`src/rtl/shift_seq_ctrl.sv`:
```
// shift_seq_ctrl: parallel-to-serial sequencer for an external WIDTH-bit right
// shift register. Accepts a word on a valid/ready handshake, loads it into the
// register, then issues WIDTH shift pulses spaced div+1 clocks apart while the
// register LSB is presented as the serial bit.
//
// Ports:
//   clk, rst            rising-edge clock, asynchronous active-high reset
//   in_valid/in_ready   word handshake; in_data is the word, LSB sent first
//   div                 bit period minus one, sampled at accept
//   abort               synchronous frame abort (ignored in IDLE)
//   sr_load/sr_d        parallel load of the shift register
//   sr_shift_en         one-cycle shift strobe
//   sr_q                shift register contents (only bit 0 is observed)
//   ser_bit/ser_valid   serial data and its qualifier
//   busy                frame in progress (LOAD, SHIFT, DONE)
//   done                one-cycle pulse on successful frame completion
module shift_seq_ctrl #(
   parameter int unsigned WIDTH = 4,
   parameter int unsigned DIV_W = 8
) (
   input  logic             clk,
   input  logic             rst,
   input  logic             in_valid,
   input  logic [WIDTH-1:0] in_data,
   output logic             in_ready,
   input  logic [DIV_W-1:0] div,
   input  logic             abort,
   output logic             sr_load,
   output logic [WIDTH-1:0] sr_d,
   output logic             sr_shift_en,
   input  logic [WIDTH-1:0] sr_q,
   output logic             ser_bit,
   output logic             ser_valid,
   output logic             busy,
   output logic             done
);

   localparam int unsigned CNT_W = $clog2(WIDTH + 1);

   localparam logic [1:0] ST_IDLE  = 2'd0;
   localparam logic [1:0] ST_LOAD  = 2'd1;
   localparam logic [1:0] ST_SHIFT = 2'd2;
   localparam logic [1:0] ST_DONE  = 2'd3;

   logic [1:0]       state,   state_nxt;
   logic [WIDTH-1:0] data_q,  data_nxt;
   logic [DIV_W-1:0] per_q,   per_nxt;
   logic [DIV_W-1:0] div_cnt, div_cnt_nxt;
   logic [CNT_W-1:0] bit_cnt, bit_cnt_nxt;

   logic             in_ready_nxt;
   logic             sr_load_nxt;
   logic [WIDTH-1:0] sr_d_nxt;
   logic             sr_shift_en_nxt;
   logic             ser_valid_nxt;
   logic             busy_nxt;
   logic             done_nxt;

   // Upper register bits belong to the datapath; only the LSB is serialised.
   logic unused_sr_q;
   assign unused_sr_q = ^sr_q[WIDTH-1:1];

   // State, counters and registered outputs.
   always_ff @(posedge clk or posedge rst) begin
      if (rst) begin
         state       <= ST_IDLE;
         data_q      <= '0;
         per_q       <= '0;
         div_cnt     <= '0;
         bit_cnt     <= '0;
         in_ready    <= 1'b1;
         sr_load     <= 1'b0;
         sr_d        <= '0;
         sr_shift_en <= 1'b0;
         ser_valid   <= 1'b0;
         busy        <= 1'b0;
         done        <= 1'b0;
      end else begin
         state       <= state_nxt;
         data_q      <= data_nxt;
         per_q       <= per_nxt;
         div_cnt     <= div_cnt_nxt;
         bit_cnt     <= bit_cnt_nxt;
         in_ready    <= in_ready_nxt;
         sr_load     <= sr_load_nxt;
         sr_d        <= sr_d_nxt;
         sr_shift_en <= sr_shift_en_nxt;
         ser_valid   <= ser_valid_nxt;
         busy        <= busy_nxt;
         done        <= done_nxt;
      end
   end

   // Next-state and counter logic; outputs are decoded from the next state so
   // the registered outputs line up with the state they describe.
   always_comb begin
      state_nxt   = state;
      data_nxt    = data_q;
      per_nxt     = per_q;
      div_cnt_nxt = div_cnt;
      bit_cnt_nxt = bit_cnt;

      case (state)
         ST_IDLE: begin
            // in_ready is always high in IDLE, so in_valid alone is an accept.
            if (in_valid) begin
               data_nxt  = in_data;
               per_nxt   = div;
               state_nxt = ST_LOAD;
            end
         end
         ST_LOAD: begin
            div_cnt_nxt = per_q;
            bit_cnt_nxt = '0;
            state_nxt   = abort ? ST_IDLE : ST_SHIFT;
         end
         ST_SHIFT: begin
            if (div_cnt == '0) begin
               // Shift pulse is issued this cycle (sr_shift_en already high).
               bit_cnt_nxt = bit_cnt + CNT_W'(1);
               div_cnt_nxt = per_q;
               if (bit_cnt == CNT_W'(WIDTH - 1)) begin
                  state_nxt = ST_DONE;
               end
            end else begin
               div_cnt_nxt = div_cnt - DIV_W'(1);
            end
            // Abort takes priority over completion.
            if (abort) begin
               state_nxt = ST_IDLE;
            end
         end
         default: begin
            state_nxt = ST_IDLE;
         end
      endcase

      in_ready_nxt    = (state_nxt == ST_IDLE);
      sr_load_nxt     = (state_nxt == ST_LOAD);
      sr_d_nxt        = (state_nxt == ST_LOAD) ? data_nxt : '0;
      sr_shift_en_nxt = (state_nxt == ST_SHIFT) && (div_cnt_nxt == '0);
      ser_valid_nxt   = (state_nxt == ST_SHIFT);
      busy_nxt        = (state_nxt != ST_IDLE);
      done_nxt        = (state_nxt == ST_DONE);
   end

   // The register LSB is qualified by the registered ser_valid flag.
   assign ser_bit = ser_valid & sr_q[0];

endmodule
```
`config.mk`:
```
export PLATFORM = asap7
export DESIGN_NAME = shift_seq_ctrl
export DESIGN_NICKNAME = d
export VERILOG_FILES = /design/src/rtl/shift_seq_ctrl.sv
export SDC_FILE = /design/constraint.sdc
export NUM_CORES = 1
export LEC_CHECK = 0
export ABC_AREA = 1
export ABC_CLOCK_PERIOD_IN_PS = 263
export BUFFER_PORTS_ARGS = -buffer_cell BUFx2_ASAP7_75t_R
export CAP_MARGIN = 20
export CORE_MARGIN = 1
export CORE_UTILIZATION = 25
export CORNER = BC
export CTS_CLUSTER_DIAMETER = 8
export DETAILED_ROUTE_END_ITERATION = 10
export GPL_ROUTABILITY_DRIVEN = 1
export HOLD_SLACK_MARGIN = 3.0
export PLACE_DENSITY = 0.43
export SKIP_CTS_REPAIR_TIMING = 1
export SYNTH_ARGS = -nofsm -noshare
export SYNTH_HDL_FRONTEND = slang
export SYNTH_SLANG_ARGS = --single-unit
```
`constraint.sdc`:
```
# times in ps, capacitances in fF
create_clock -name clk -period 263 [get_ports clk]
set_input_delay 52.6 -clock clk [delete_from_list [all_inputs] [get_ports clk]]
set_output_delay 52.6 -clock clk [all_outputs]
set_load 3 [all_outputs]
```
[Word level (Yosys, flattened, before mapping)]
Cells that the tools add are included.
Storage, ports and cells
  register bits after elaboration: 35
  logic and storage cells: 44
  input port bits: 20
  RAM bits: 0
  output and inout port bits: 11
  bits in read-only memories: 0
  memories: 0
  bits in latches: 0
Operators by class
  equal/unequal tests: 7
  multiplexer cells: 13
  divide/modulo/power cells: 0
  bitwise gates (word level): 1
  $add $sub $neg: 2
  shift operators: 0
  magnitude comparators: 0
  reduce and logical (&&, ||, !) cells: 9
  $mul: 0
Operators by type and width (count)
  $logic_not 8->1: 2
  $pmux 8 s2: 1
  $mux 4: 3
  $mux 2: 5
  $mux 8: 1
  $sub 8x1->8 const B: 1
  $eq 2x2->1 const B: 3
  $pmux 2 s3: 1
  $pmux 3 s2: 1
  $eq 2x1->1 const B: 2
  $logic_not 2->1: 2
  $reduce_and 2->1: 2
  $reduce_bool 2->1: 2
  $add 3x1->3 const B: 1
  $eq 3x2->1 const B: 1
  $mux 3: 1
  $ne 2x2->1 const B: 1
  $and 1x1->1: 1
  $logic_and 1x1->1: 1

[Logic depth before layout (Yosys ltp)]
  depth in word-level cells: 7
  mapped depth: 10
  depth with buffers taken out: 10

[Worst setup path before layout]
Ideal clock, no wire load.
  kind: register to register
  start point: register div_cnt[2]
  end point: register sr_shift_en
  stages on the path, launching flop included: 10
  required time: 248.2 ps
  data arrival time: 184.5 ps
  setup slack: 63.7 ps
  library setup time: 14.8 ps
  buffers on the path: 0
  clock period less this slack: 199.3 ps
  cell sequence: DFFASRHQNx1 > NAND2x2 > NOR2x2 > NAND2x2 > OAI21x1 > NAND2x1 > OAI21x1 > NOR2x1 > NAND3x1 > NOR2x2
Between the ends
  longest elaborated chain between the ends: 6
  elaborated cells on any way between the ends: 10
  classes of those cells: add/sub (1); eq/ne (1); mux (5); reduce/logical (3)
RTL lines
  from (decl): line 48  | logic [DIV_W-1:0] div_cnt, div_cnt_nxt;
  from (signal assigned): line 82  | div_cnt <= div_cnt_nxt;
  parallel branches: the longest is 5 deep, another holds $sub 8x1->8
  $logic_and 1x1->1 *: line 141  | sr_shift_en_nxt = (state_nxt == ST_SHIFT) && (div_cnt_nxt == '0);
  named net sr_shift_en_nxt: line 54  | logic sr_shift_en_nxt;
  to (signal assigned): line 87  | sr_shift_en <= sr_shift_en_nxt;
  to (decl): line 30  | output logic sr_shift_en,
Mark *: on every way through the listed nets, which the timed path passes.
A chain may end at the register's enable or synchronous reset.

[Final worst setup path]
Same ends and word-level chain as after synthesis.

==> reports/results.ini <==
[status]
outcome=complete, no violations

[floorplan]
die_height_um=11.7
initial_core_util_pct=25.9
rows=35
ios=31
core_um2=91.3
die_w_um=11.7
dieArea_um2=137

[timing]
fin_crit_sh_pct=82.0
fmax_mhz=4640
finClkSkew_ps=2.62
worst_slew_pin_slew_ps=88.5
final.setup.worst_slack_ps=47.3
setup_viol=0
slew_violations=0
hold_viol_final=0
grt_setup_unrepaired=no
max-slew-margin-rel_pct=72.3
setup_tns_ps=0
timing.final.crit_period_ps=216

[global_route]
grt_pass1_wl_um=632
grt_overflow=0
first_global_vias=1321
grt_use_total_pct=3.75
grt_max_degree=22

[finish]
drive_gt1_share_pct=29.1
antenna-diode-count=0
fin_area_um2=29.7
nNetsFinal=246
layout_common_cells=BUFx2, DFFASRHQNx1, TIEHIx1
instances_no_fill=297
n_fill_cell=500
areaGrowthSynthToFinish_pct=25.9
final_common_cell=BUFx2

[drt]
drt-pass1-iter-count=2
first_iter_violations=22
drc_errors=0
via_per_inst=4.66
drt_wl_total_um=384
wl_per_cell_um=1.29
num_vias=1385
ant_nets=0

[yosys]
async_flop_share_pct=100
yosys_register_bits=31
synthCells=162
synth.area.top_cells=DFFASRHQNx1, NOR2x1, NAND2x1
netlist_area_um2=23.6
synth_top_area_share_pct=49.8
seq_area_frac_synth_pct=49.8
synthFlopType=DFFASRHQNx1
yosysWarnings=1
synth_top_cell_by_area=DFFASRHQNx1
synth_cell_type_count=25
avgSynthCellArea_um2=0.146

[clock_network]
cts_tree=done
cts.sinks=31
clk_pin_slew_ps=23
cts-root-buf=BUFx2
cts_max_path_buffers=2
insertion_delay_ps=38
cts_max_level=2
cts-buffers-inserted=5

[place]
dp_slack_ps=49.2
io_buffers=27
gp_congestion=0.528
dp_hpwl_um=304
postPlaceCellArea_um2=29.0
placed_cells=289

[min_path]
min-delay-path-class=input pin to flip-flop
min_to=sr_d[1]
hold_start=in_data[1]
worstHoldPathCells=2

[setup_path]
critPathRequiredTime_ps=288
rr_worst_depth=9
end_kind=flip-flop
worst-r2r-setup-slack_ps=47
path_max_fanout=6
start_kind=flip-flop
cp.arrival_ps=241
worstSetupPathType=flip-flop to flip-flop
r2r_end=sr_shift_en
r2r-start=div_cnt[2]

[power_and_ir_drop]
seq_power_share_pct=37.8
pwr-share-clk_pct=19.1
combPwrFrac_pct=43.1
p_per_area_nw_per_um2=21700
p_int_mw=0.370
p_switching_mw=0.275
p_leak_nw=13.1
p_sw_share_pct=42.6
vdd_drop_max_mv=4.25

[flow_run]
cap_violations=0

## metrics by stage
| step | util, % | hold slack (ps) | total power, mW |
|---|---|---|---|
| 2_1_floorplan | - | 40.0 | 0.496 |
| 3_3_place_gp | 31.7 | 41.8 | 0.530 |
| 3_5_place_dp | 31.7 | 42.0 | 0.530 |
| 4_1_cts | 32.5 | 22.0 | 0.652 |
| 5_1_grt | 32.5 | 19.9 | 0.672 |
| 6_report | 32.5 | 23.2 | 0.645 |
## power groups by stage
| stage | registers, mW | clock network (mW) | logic, mW |
|---|---|---|---|
| after global routing | 0.247 | 0.131 | 0.293 |
| after floorplan | 0.244 | 0 | 0.252 |
| after detailed placement | 0.249 | 0 | 0.281 |
| after CTS | 0.245 | 0.126 | 0.281 |
| final | 0.244 | 0.123 | 0.278 |
| after global placement | 0.249 | 0 | 0.281 |
## state kept, by name, indices dropped and copies added (netlist names)
| name | cells |
|---|---|
| bit_cnt | 3 |
| busy | 1 |
| div_cnt | 8 |
| done | 1 |
| in_ready | 1 |
| per_q | 8 |
| ser_valid | 1 |
| sr_d | 4 |
| sr_load | 1 |
| sr_shift_en | 1 |
| state | 2 |
## worst max-delay path by stage
stage / startpoint / to / cells past startpoint
2_1_floorplan: div_cnt[2] / sr_shift_en / 9
3_3_place_gp: div_cnt[2] / sr_shift_en / 9
3_5_place_dp: div_cnt[2] / sr_shift_en / 9
4_1_cts: div_cnt[2] / sr_shift_en / 9
5_1_grt: div_cnt[0] / sr_shift_en / 9
6_report: div_cnt[2] / sr_shift_en / 9
## layout make-up
class                           instances  area [um^2]  share of cell area (%)
Sequential cell                        31         11.8                    39.5
Multi-Input combinational cell         97         10.2                    34.4
Timing Repair Buffer                   29         2.14                    7.21
Tap cell                               70         2.04                    6.87
Inverter                               31         1.44                    4.86
Tie cell                               31         1.36                    4.56
Clock buffer                            7        0.671                    2.26
Clock inverter                          1       0.0875                   0.294
## kinds of logic after synthesis
family,count (synthesis),synth area share [%]
other cells,1,0.185
flops,31,49.8
buf+inv,33,6.73
simple gates,64,27.2
compound gates,29,13.4
xor+xnor,4,2.72
## critical path: stages (launching register included)
cell and delay (ps):
DFFASRHQNx1 59, NAND2x2 20, NOR2x2 14, NAND2x2 19
OAI21x1 25, NAND2x1 19, OAI21x1 12, NOR2x1 13
NAND3x1 12, NOR2x2 7
## synthesized netlist by cell type (2+ instances only)
| cell type | number |
|---|---|
| XOR2x2 | 3 |
| AOI21x1 | 7 |
| OAI21x1 | 8 |
| BUFx2 | 2 |
| NOR2x2 | 4 |
| DFFASRHQNx1 | 31 |
| NAND3x1 | 2 |
| AND3x1 | 2 |
| INVx1 | 28 |
| NOR2x1 | 23 |
| NAND2x2 | 6 |
| NAND2x1 | 16 |
| AND2x2 | 9 |
| AO21x1 | 10 |
## metal layers
metal  GRT usage (%)  wire length [um]  up-vias
M1                 -                 -      588
M2              8.96               179      741
M3              6.01               155       47
M4              2.56                42        9
M5              1.16                 7        0
M6                 0                 0        0
M7                 0                 0        -
Note: power is estimated with default switching activity, not from simulation.
